File: src/rtl/stopwatch_pkg.sv
// Shared definitions for the stopwatch controller: FSM encoding and count limits.
package stopwatch_pkg;

   localparam int VALUE_W = 12;
   localparam logic [VALUE_W-1:0] VALUE_MAX = 12'd4095;

   typedef enum logic [1:0] {
      ST_IDLE  = 2'd0,
      ST_RUN   = 2'd1,
      ST_PAUSE = 2'd2,
      ST_DONE  = 2'd3
   } sw_state_e;

endpackage

File: src/rtl/stopwatch_ctrl_btn_debounce.sv
// Push-button conditioner: 2-flop synchronizer, stability counter, and a
// one-cycle press pulse on each accepted 0->1 transition.
module btn_debounce #(
   parameter int DEBOUNCE_CYCLES = 1_000_000
) (
   input  logic clk,
   input  logic rst,
   input  logic btn_raw,
   output logic level,
   output logic press
);

   localparam int CNT_W = $clog2(DEBOUNCE_CYCLES + 1);
   localparam logic [CNT_W-1:0] CNT_LAST = CNT_W'(DEBOUNCE_CYCLES - 1);

   logic [1:0]       sync_q, sync_d;
   logic             level_q, level_d;
   logic             press_q, press_d;
   logic [CNT_W-1:0] cnt_q, cnt_d;

   // Count consecutive cycles the synchronized sample disagrees with the
   // accepted level; flip the level once that run reaches DEBOUNCE_CYCLES.
   always_comb begin
      sync_d  = {sync_q[0], btn_raw};
      level_d = level_q;
      press_d = 1'b0;
      cnt_d   = '0;
      if (sync_q[1] != level_q) begin
         if (cnt_q == CNT_LAST) begin
            level_d = sync_q[1];
            press_d = sync_q[1];
         end else begin
            cnt_d = cnt_q + 1'b1;
         end
      end
   end

   // Debouncer state registers.
   always_ff @(posedge clk or posedge rst) begin
      if (rst) begin
         sync_q  <= '0;
         level_q <= 1'b0;
         press_q <= 1'b0;
         cnt_q   <= '0;
      end else begin
         sync_q  <= sync_d;
         level_q <= level_d;
         press_q <= press_d;
         cnt_q   <= cnt_d;
      end
   end

   assign level = level_q;
   assign press = press_q;

endmodule

File: src/rtl/stopwatch_ctrl.sv
// Stopwatch controller: debounced start/clear buttons drive an
// IDLE/RUN/PAUSE/DONE machine counting tenths of a second, saturating at 4095.
module stopwatch_ctrl
   import stopwatch_pkg::*;
#(
   parameter int CLK_HZ          = 100_000_000,
   parameter int TICK_HZ         = 10,
   parameter int DEBOUNCE_CYCLES = 1_000_000
) (
   input  logic               clk,
   input  logic               rst,
   input  logic               btn_start,
   input  logic               btn_clear,
   output logic [VALUE_W-1:0] value,
   output logic               running,
   output logic               ovf
);

   localparam int DIV     = CLK_HZ / TICK_HZ;
   localparam int PRESC_W = $clog2(DIV);
   localparam logic [PRESC_W-1:0] PRESC_LAST = PRESC_W'(DIV - 1);

   logic start_press, clear_press;
   logic start_level, clear_level;
   logic [1:0] unused_levels;

   btn_debounce #(.DEBOUNCE_CYCLES(DEBOUNCE_CYCLES)) u_start (
      .clk     (clk),
      .rst     (rst),
      .btn_raw (btn_start),
      .level   (start_level),
      .press   (start_press)
   );

   btn_debounce #(.DEBOUNCE_CYCLES(DEBOUNCE_CYCLES)) u_clear (
      .clk     (clk),
      .rst     (rst),
      .btn_raw (btn_clear),
      .level   (clear_level),
      .press   (clear_press)
   );

   // Only the press pulses matter here; the accepted levels are not needed.
   assign unused_levels = {start_level, clear_level};

   sw_state_e          state_q, state_d;
   logic [PRESC_W-1:0] presc_q, presc_d;
   logic [VALUE_W-1:0] value_q, value_d;
   logic               running_q, ovf_q;
   logic               tick;

   // Next-state logic: clear wins over everything; a saturating tick wins
   // over a pause request, otherwise a tick is applied before pausing.
   always_comb begin
      state_d = state_q;
      presc_d = presc_q;
      value_d = value_q;
      tick    = (state_q == ST_RUN) && (presc_q == PRESC_LAST);
      if (clear_press) begin
         state_d = ST_IDLE;
         presc_d = '0;
         value_d = '0;
      end else begin
         unique case (state_q)
            ST_IDLE: begin
               if (start_press) begin
                  state_d = ST_RUN;
                  presc_d = '0;
               end
            end
            ST_RUN: begin
               presc_d = tick ? '0 : presc_q + 1'b1;
               if (tick && (value_q == VALUE_MAX)) begin
                  state_d = ST_DONE;
               end else begin
                  if (tick) value_d = value_q + 1'b1;
                  if (start_press) state_d = ST_PAUSE;
               end
            end
            ST_PAUSE: begin
               if (start_press) state_d = ST_RUN;
            end
            ST_DONE: begin
            end
         endcase
      end
   end

   // FSM, prescaler, counter and registered status outputs.
   always_ff @(posedge clk or posedge rst) begin
      if (rst) begin
         state_q   <= ST_IDLE;
         presc_q   <= '0;
         value_q   <= '0;
         running_q <= 1'b0;
         ovf_q     <= 1'b0;
      end else begin
         state_q   <= state_d;
         presc_q   <= presc_d;
         value_q   <= value_d;
         running_q <= (state_d == ST_RUN);
         ovf_q     <= (state_d == ST_DONE);
      end
   end

   assign value   = value_q;
   assign running = running_q;
   assign ovf     = ovf_q;

endmodule

File: config.mk
export PLATFORM = ihp-sg13g2
export DESIGN_NAME = stopwatch_ctrl
export DESIGN_NICKNAME = d
export VERILOG_FILES = /design/src/rtl/stopwatch_pkg.sv /design/src/rtl/stopwatch_ctrl_btn_debounce.sv /design/src/rtl/stopwatch_ctrl.sv
export SDC_FILE = /design/constraint.sdc
export NUM_CORES = 1
export LEC_CHECK = 0
export BUFFER_PORTS_ARGS = -buffer_cell sg13g2_buf_2
export CAP_MARGIN = 15
export CORE_UTILIZATION = 60
export DETAILED_ROUTE_END_ITERATION = 16
export GPL_ROUTABILITY_DRIVEN = 0
export HOLD_SLACK_MARGIN = 0.02
export MAX_ROUTING_LAYER = Metal4
export PLACE_DENSITY = 0.81
export SLEW_MARGIN = 20
export SYNTH_ARGS = -nofsm -noshare
export SYNTH_HDL_FRONTEND = slang
export SYNTH_SLANG_ARGS = --single-unit
File: constraint.sdc
create_clock -name clk -period 2.5 [get_ports clk]
set_clock_uncertainty 0.15 [all_clocks]
set_input_delay 0.25 -clock clk [delete_from_list [all_inputs] [get_ports clk]]
set_output_delay 0.25 -clock clk [all_outputs]
set_load 0.005 [all_outputs]
== Word-level counts from Yosys, hierarchy flattened ==
Cells that the tools add are included.

* Add/sub/neg operators: 4
* Equality and inequality tests: 12
* Mux-type cells: 21
* Reductions and logical operators: 11

{| class="wikitable"
|+ Operator list
! operator !! count
|-
| $mux 20 || 4
|-
| $mux 24 || 3
|-
| $mux 12 || 4
|-
| $pmux 24 s2 || 1
|-
| $add 20x1->20 const B || 2
|-
| $eq 20x20->1 const B || 2
|-
| $add 24x1->24 const B || 1
|-
| $eq 24x24->1 const B || 1
|-
| $add 12x1->12 const B || 1
|-
| $eq 12x12->1 const B || 1
|-
| $mux 2 || 4
|-
| $reduce_and 2->1 || 3
|-
| $eq 2x1->1 const B || 2
|-
| $eq 2x2->1 const B || 2
|-
| $mux 1 || 4
|-
| $pmux 2 s2 || 1
|-
| $reduce_bool 2->1 || 2
|-
| $ne 3x1->1 const B || 1
|-
| $reduce_and 3->1 || 1
|-
| $reduce_bool 3->1 || 1
|-
| $logic_and 1x1->1 || 2
|-
| $logic_not 2->1 || 1
|-
| $ne 1x1->1 || 2
|-
| $ne 2x1->1 const B || 1
|-
| $reduce_or 2->1 || 1
|}

* Bits in registers: 88
* Input port bits: 4
* Output and inout port bits: 14
* Word-level logic and storage cells: 61

== Depth between registers and ports, before layout ==
Gate-level depths: netlist (run 1).

* Word-level depth: 7
* Depth in mapped cells: 8
* Depth with buffers taken out: 5

== By module ==
From an unflattened synthesis (run 1), not the netlist that was laid out.

* Cells, all modules: 504
* Area, all modules: 8393.2 um^2

{| class="wikitable"
|+ By module, submodules not included
! module !! times used !! cells each !! area an instance (um^2) !! seq. area each (um^2)
|-
| stopwatch_ctrl || 1 || 276 || 4202.0 || 1959.6
|-
| btn_debounce || 2 || 114 || 2095.6 || 1175.7
|}

== Worst setup path before layout (run 1) ==
OpenSTA, ideal clock, no wires.

* Path type: register to register
* From: reg presc_q[6]
* To: reg value_q[10], in the netlist value[10]
* Setup time: 0.122 ns
* Data arrival time: 1.156 ns
* Data required time: 2.228 ns
* Setup slack: 1.072 ns
* Stages on the path, launching flop included: 7
* Path buffers: 1
* Clock period less this slack: 1.428 ns
* Path through: dfrbpq_1 -> buf_8 -> nand4_1 -> or4_2 -> nor4_1 -> mux2_1 -> nor2b_1

* Word-level cells in the longest chain between the ends: 5
* Elaborated cells between the ends (all ways): 6
* Those cells by class: eq/ne: 2; reduce/logical: 4

{| class="wikitable"
|+ RTL lines
! item !! line !! RTL
|-
| from (decl) || stopwatch_ctrl.sv:47 || <nowiki>logic [PRESC_W-1:0] presc_q, presc_d;</nowiki>
|-
| from (signal assigned) || stopwatch_ctrl.sv:99 || <nowiki>presc_q <= presc_d;</nowiki>
|-
| $eq 24x24->1 * || stopwatch_ctrl.sv:58 || <nowiki>tick = (state_q == ST_RUN) && (presc_q == PRESC_LAST);</nowiki>
|-
| $logic_and 1x1->1 * || stopwatch_ctrl.sv:58 ||
|-
| $logic_and 1x1->1 || stopwatch_ctrl.sv:73 || <nowiki>if (tick && (value_q == VALUE_MAX)) begin</nowiki>
|-
| $ne 2x1->1 (no line) || -- ||
|-
| $reduce_and 3->1 (no line) * || -- ||
|-
| to (signal assigned) || stopwatch_ctrl.sv:100 || <nowiki>value_q <= value_d;</nowiki>
|-
| to (decl) || stopwatch_ctrl.sv:48 || <nowiki>logic [VALUE_W-1:0] value_q, value_d;</nowiki>
|}

Mark *: on every way between the ends. The rest lies on a longest branch, timed or not.
A chain may end at the register's enable or synchronous reset.

== Final worst setup path (run 1) ==
* From: reg presc_q[4]
* To: reg presc_q[22]

* Word-level cells in the longest chain between the ends: 5
* Elaborated cells between the ends (all ways): 6
* Those cells by class: add/sub: 1; eq/ne: 1; mux: 3; reduce/logical: 1

{| class="wikitable"
|+ RTL lines
! item !! line !! RTL
|-
| parallel branches: the longest is 2 deep, another holds $add 24x1->24 || -- ||
|-
| $mux 24 * || stopwatch_ctrl.sv:72 || <nowiki>presc_d = tick ? '0 : presc_q + 1'b1;</nowiki>
|-
| $pmux 24 s2 * || stopwatch_ctrl.sv:64 || <nowiki>unique case (state_q)</nowiki>
|-
| $mux 24 * || stopwatch_ctrl.sv:59 || <nowiki>if (clear_press) begin</nowiki>
|}

Mark *: on every way between the ends.

==> flow_summary.json, run 1 <==
{
  "status": "complete, but fails checks",
  "violations": "fanout limit",
  "synth_top_area_frac": 0.512,
  "diodes": 0,
  "worst_r2r_path_depth": 6,
  "ctsResizeCount": 0,
  "grt_max_degree": 17,
  "maxCapViolations": 0,
  "power.density_nw_per_um2": 312,
  "post_drt_wl_per_cell_um": 23.2,
  "critPathMostFrequentCell": "nand4_1",
  "hold_class": "flop to flop",
  "core_um2": 13400,
  "drv_fanout": 1,
  "chipWidth_um": 153,
  "routedLengthmetal2_mm": 7.07,
  "synthMuxAreaShare": 0.0194,
  "fill_cells": 644,
  "relSlewSlack": 0.815,
  "ys_types": 31,
  "finalPower_mw": 2.80,
  "wl_mm": 12.7,
  "cts.path.max_buffers": 2,
  "end_kind": "flop",
  "yosysTopAreaCell": "dfrbpq_1",
  "drv_slew": 0,
  "preCtsSetupSlack_ps": 718,
  "cp_num_cells": 6,
  "required_ps": 2560,
  "cts_tree": "built",
  "cts_buffers": 17,
  "multi_input_area_um2": 3700,
  "syn_inst": 504,
  "layout-drive-gt1-share": 0.0729,
  "critPathMaxStageDelay_ps": 440,
  "tns_ps": 0,
  "syn_avg_cell_area_um2": 16.7,
  "wl_metal3_mm": 5.17,
  "layout_min_cycle_time_ps": 1830,
  "die_area_um2": 23600,
  "setup_viol": 0,
  "ant_nets": 0,
  "synth-seq-cells": 88,
  "synth_nets": 508,
  "wl_metal4_um": 497,
  "drt_pass1_iterations": 4,
  "crit_buf_inv": 1,
  "holdWs_ps": 44.6,
  "cts_root_buffer": "buf_4",
  "hold_depth": 0,
  "fin_crit_sh": 0.730,
  "clock.fmax_ghz": 0.548,
  "peakVddDrop_uv": 3460,
  "h-tree-depth": 4,
  "worst_ep_arrival_time_ps": 1890,
  "cpLargestDelayFamily": "simple AND/OR/NAND/NOR gates",
  "cts.sinks": 88,
  "final_core_util": 0.672,
  "path_clk_slew_ps": 40,
  "final-seq-area_um2": 4310,
  "cts_setup_buffers": 0,
  "vias": 3676,
  "start_kind": "flop",
  "drt-vias-per-instance": 6.70,
  "crit_fanout": 8,
  "antenna_found_initial": 0,
  "track_usage": 0.107,
  "start_util": 0.629,
  "layout_setup_ws_ps": 674,
  "synth-compound-area-share": 0.0670,
  "cpMaxStageDelayCell": "nor3_1",
  "drtIter0Drc": 287,
  "grt_overflow": 0,
  "drc": 0,
  "die_h_um": 153,
  "syn-cell-area_um2": 8420,
  "ioPinCount": 18,
  "tightestPinTransition_ps": 463,
  "crit_chain": "nand4_1 -> nor3_1 -> buf_1 -> nand4_1 -> or3_1 -> o21ai_1",
  "port-buffer-count": 17,
  "ys_seq_area_frac": 0.512,
  "yosysWarnings": 1,
  "path_class": "flop to flop",
  "synth-xor-area-share": 0.0672,
  "synthFlopType": "dfrbpq_1",
  "fin_nets": 547,
  "grt_pass1_vias": 3645,
  "synthTopCellsByCount": "88 x dfrbpq_1, 73 x nor2_1, 35 x nand3_1",
  "rsz0062_at_grt": "false",
  "row_count": 30,
  "p_leak_nw": 316,
  "synth_comb_area_leader": "simple AND/OR/NAND/NOR gates",
  "synthTopCellsByArea": "dfrbpq_1 51%, nor2_1 6.3%, xor2_1 5.0%, nand4_1 4.1%, nand3_1 3.8%",
  "ctsHoldBuffers": 2,
  "hold_viol": 0,
  "synthSimpleGateAreaFrac": 0.285,
  "area_growth_pct": 6.83,
  "hpwl_mm": 9.39,
  "num_tap_cells": 0,
  "grt_pass1_wl_mm": 21.7,
  "clk_latency_ps": 340,
  "yosysMostFrequentCell": "dfrbpq_1"
}
-- power breakdown --
part,total (mW),internal [mW],switching [mW]
clock,0.846,0.492,0.354
sequential,1.92,1.91,0.00707
combinational,0.0403,0.0126,0.0277
-- cells in the final DEF, fill, tap and decap left out, types with 14 or more instances in the layout --
master     n
dfrbpq_1  88
nor2_1    73
buf_1     36
nand3_1   35
nand4_1   32
xor2_1    29
inv_1     28
o21ai_1   23
nand2_1   21
a21oi_1   21
buf_2     17
buf_8     16
nor3_1    14
-- stage by stage --
step | cells | cell area (µm²)
4_1_cts | 549 | 9000
6_report | 549 | 9000
3_5_place_dp | 522 | 8530
3_3_place_gp | 522 | 8530
2_1_floorplan | 504 | 8420
5_1_grt | 549 | 9000
-- layout make-up --
class,instances,area share
Clock buffer,17,0.0435
Clock inverter,8,0.00484
Sequential cell,88,0.479
Multi-Input combinational cell,361,0.411
Timing Repair Buffer,55,0.0498
Inverter,20,0.0121
-- sequential cells by signal, indices dropped and copies added (netlist names) --
| name | count |
|---|---|
| u_clear.press | 1 |
| u_start.press | 1 |
| u_clear.sync_q | 2 |
| value | 12 |
| state_q | 2 |
| u_start.level | 1 |
| u_start.sync_q | 2 |
| u_clear.level | 1 |
| u_clear.cnt_q | 20 |
| ovf | 1 |
| u_start.cnt_q | 20 |
| running | 1 |
| presc_q | 24 |
-- logic make-up (layout without fill, tap and decap cells) --
| logic type | Yosys count | count (layout) |
|---|---|---|
| compound gates | 58 | 58 |
| mux | 9 | 9 |
| flops | 88 | 88 |
| buf+inv | 55 | 100 |
| xor+xnor | 39 | 39 |
| simple gates | 255 | 255 |
-- layer usage --
| metal | part of all wire | GRT usage | vias to the layer above |
|---|---|---|---|
| Metal3 | 0.41 | 0.111 | 99 |
| Metal4 | 0.039 | 0.00290 | 0 |
| Metal2 | 0.55 | 0.206 | 1672 |
| Metal1 | - | - | 1905 |
| Metal5 | 0 | - | - |
-- final timing paths --
path,from,end,slack [ps]
min reg2reg,u_start.sync_q[0],u_start.sync_q[1],40
min,u_start.sync_q[0],u_start.sync_q[1],40
min in group asynchronous,rst,u_start.sync_q[1],90
max reg2reg,presc_q[4],presc_q[22],670
max,presc_q[4],presc_q[22],670
max in group asynchronous,rst,presc_q[4],1420
No activity file was read; power rests on OpenSTA's default activity.
==> run 2: changes to the inputs <==
- CORE_UTILIZATION: 60 -> 55
- PLACE_DENSITY: 0.81 -> 0.78
- clock period: 2.5 -> 1.6 ns (I/O delays scaled with it)
==> flow_summary.json, run 2 (synthesis gave the netlist of run 1 again) <==
{
  "diodes": 0,
  "timing.rr.end": "value[10]",
  "port-buffer-count": 17,
  "wl_mm": 13.1,
  "chipWidth_um": 159,
  "finalPower_mw": 4.39,
  "grt_pass1_wl_mm": 22.4,
  "maxCapViolations": 0,
  "post_drt_wl_per_cell_um": 22.9,
  "netSwitchingFraction": 0.139,
  "peakVddDrop_uv": 6180,
  "grt_pass1_vias": 3739,
  "cts.path.max_buffers": 2,
  "fin_crit_sh": 0.966,
  "crit_buf_inv": 1,
  "track_usage": 0.101,
  "routedLengthmetal2_mm": 7.11,
  "mostFrequentLayoutCells": "88 x dfrbpq_1, 73 x nor2_1, 49 x buf_1",
  "wl_metal3_mm": 5.44,
  "worstHoldStart": "u_start.sync_q[0]",
  "setup_viol": 0,
  "die_area_um2": 25200,
  "start_util": 0.565,
  "end_kind": "flop",
  "multi_input_area_um2": 3710,
  "antenna_found_initial": 0,
  "critPathMaxStageDelay_ps": 270,
  "top_register": "presc_q",
  "ioPinCount": 18,
  "final-seq-area_um2": 4310,
  "fin_nets": 568,
  "cpLargestDelayFamily": "simple AND/OR/NAND/NOR gates",
  "clockPowerShare": 0.301,
  "largest_reg_flops": 24,
  "cts_tree": "built",
  "drc": 0,
  "start_kind": "flop",
  "cts.sinks": 88,
  "drt-vias-per-instance": 6.64,
  "worst_r2r_path_depth": 6,
  "num_tap_cells": 0,
  "tightestPinTransition_ps": 376,
  "layout-drive-gt1-share": 0.0860,
  "die_h_um": 159,
  "switching_power_mw": 0.609,
  "required_ps": 1670,
  "path_clk_slew_ps": 40,
  "drt_pass1_iterations": 4,
  "fill_cells": 752,
  "status": "complete, but fails checks",
  "drv_slew": 0,
  "rr_startpoint": "presc_q[2]",
  "drtIter0Drc": 186,
  "h-tree-depth": 4,
  "crit_chain": "nand4_1 -> buf_2 -> or4_2 -> nor4_1 -> mux2_1 -> nor2b_1",
  "power.density_nw_per_um2": 477,
  "violations": "fanout limit",
  "wl_metal4_um": 504,
  "p_comb_frac": 0.015,
  "vias": 3783,
  "relSlewSlack": 0.850,
  "layout_commonest_cell": "dfrbpq_1",
  "internal_power_mw": 3.78,
  "layout_min_cycle_time_ps": 1550,
  "cts_root_buffer": "buf_4",
  "core_um2": 14900,
  "hold_viol": 0,
  "cts_buffers": 17,
  "hold_depth": 0,
  "cpMaxStageDelayCell": "or4_2",
  "hpwl_mm": 9.38,
  "clk_latency_ps": 340,
  "drv_fanout": 1,
  "preCtsSetupSlack_ps": 70.1,
  "path_class": "flop to flop",
  "clock.fmax_ghz": 0.647,
  "p_leak_nw": 403,
  "worst_ep_arrival_time_ps": 1620,
  "hold_class": "flop to flop",
  "row_count": 32,
  "sequentialPowerShare": 0.684,
  "hold_end": "u_start.sync_q[1]",
  "grt_overflow": 0,
  "layout_setup_ws_ps": 53.8,
  "grt_max_degree": 17,
  "reg_top3": "presc_q x24, u_clear.cnt_q x20, u_start.cnt_q x20",
  "crit_fanout": 4,
  "reg2reg_slack_ps": 50,
  "ant_nets": 0,
  "area_growth_pct": 9.18
}
-- run 2: changes by cell type in the layout (fill, tap and decap cells not counted) --
cell	before	now
buf_1	36	49
buf_2	17	22
buf_4	1	3
dlygate4sd3_1	2	3
inv_1	28	27
inv_2	0	1
nor4_1	6	5
nor4_2	2	3
-- run 2: final cells by class --
| cell class | instances | share of cell area |
|---|---|---|
| Sequential cell | 88 | 0.469 |
| Inverter | 20 | 0.0120 |
| Clock inverter | 8 | 0.00473 |
| Timing Repair Buffer | 76 | 0.0688 |
| Multi-Input combinational cell | 361 | 0.403 |
| Clock buffer | 17 | 0.0426 |
-- run 2: per-stage QoR --
stage	cells	area, µm²	util	setup TNS [ps]	hold WS (ps)
6_report	570	9200	0.616	0	43.9
5_1_grt	570	9200	0.616	-101	52.1
4_1_cts	565	9140	0.612	0	46.4
3_5_place_dp	537	8650	0.580	0	34.8
3_3_place_gp	537	8650	0.580	0	34.7
2_1_floorplan	504	8430	-	0	33.6
-- run 2: worst max path at each step --
stage | from | to | slack [ps] | depth (start not counted)
2_1_floorplan | presc_q[6] | value[10] | 170 | 6
3_3_place_gp | presc_q[5] | value[10] | 150 | 5
3_5_place_dp | presc_q[4] | value[10] | 70 | 5
4_1_cts | presc_q[5] | value[10] | 60 | 5
5_1_grt | presc_q[2] | presc_q[23] | -20 | 8
6_report | presc_q[2] | value[10] | 50 | 6
-- run 2: repair_timing --
action,in CTS,in global routing
resized for setup,0,2
endpoints found under the hold margin,5,0
endpoints found under the setup margin,0,14
setup buffers,0,5
hold buffers,3,0
-- run 2: power groups by stage --
stage	sequential, mW	combinational [mW]	clock [mW]
after floorplan	3.03	0.0439	0
after CTS	3.00	0.0671	1.35
final	3.00	0.0665	1.32
after global routing	3.00	0.0751	1.43
after global placement	3.03	0.0615	0
after detailed placement	3.03	0.0626	0
-- run 2: metal layers --
layer | GRT usage | share of wire | vias to the layer above
Metal1 | - | - | 1939
Metal2 | 0.193 | 0.54 | 1726
Metal3 | 0.108 | 0.42 | 118
Metal4 | 0 | 0.039 | 0
Metal5 | - | 0 | -
-- run 2: worst reg2reg max path, delay by kind of cell, from the launching register on --
family / cells / stage delay [ps]
buffers and inverters: 1 / 130
DFF: 1 / 220
muxes: 1 / 220
and+or+nand+nor: 4 / 710
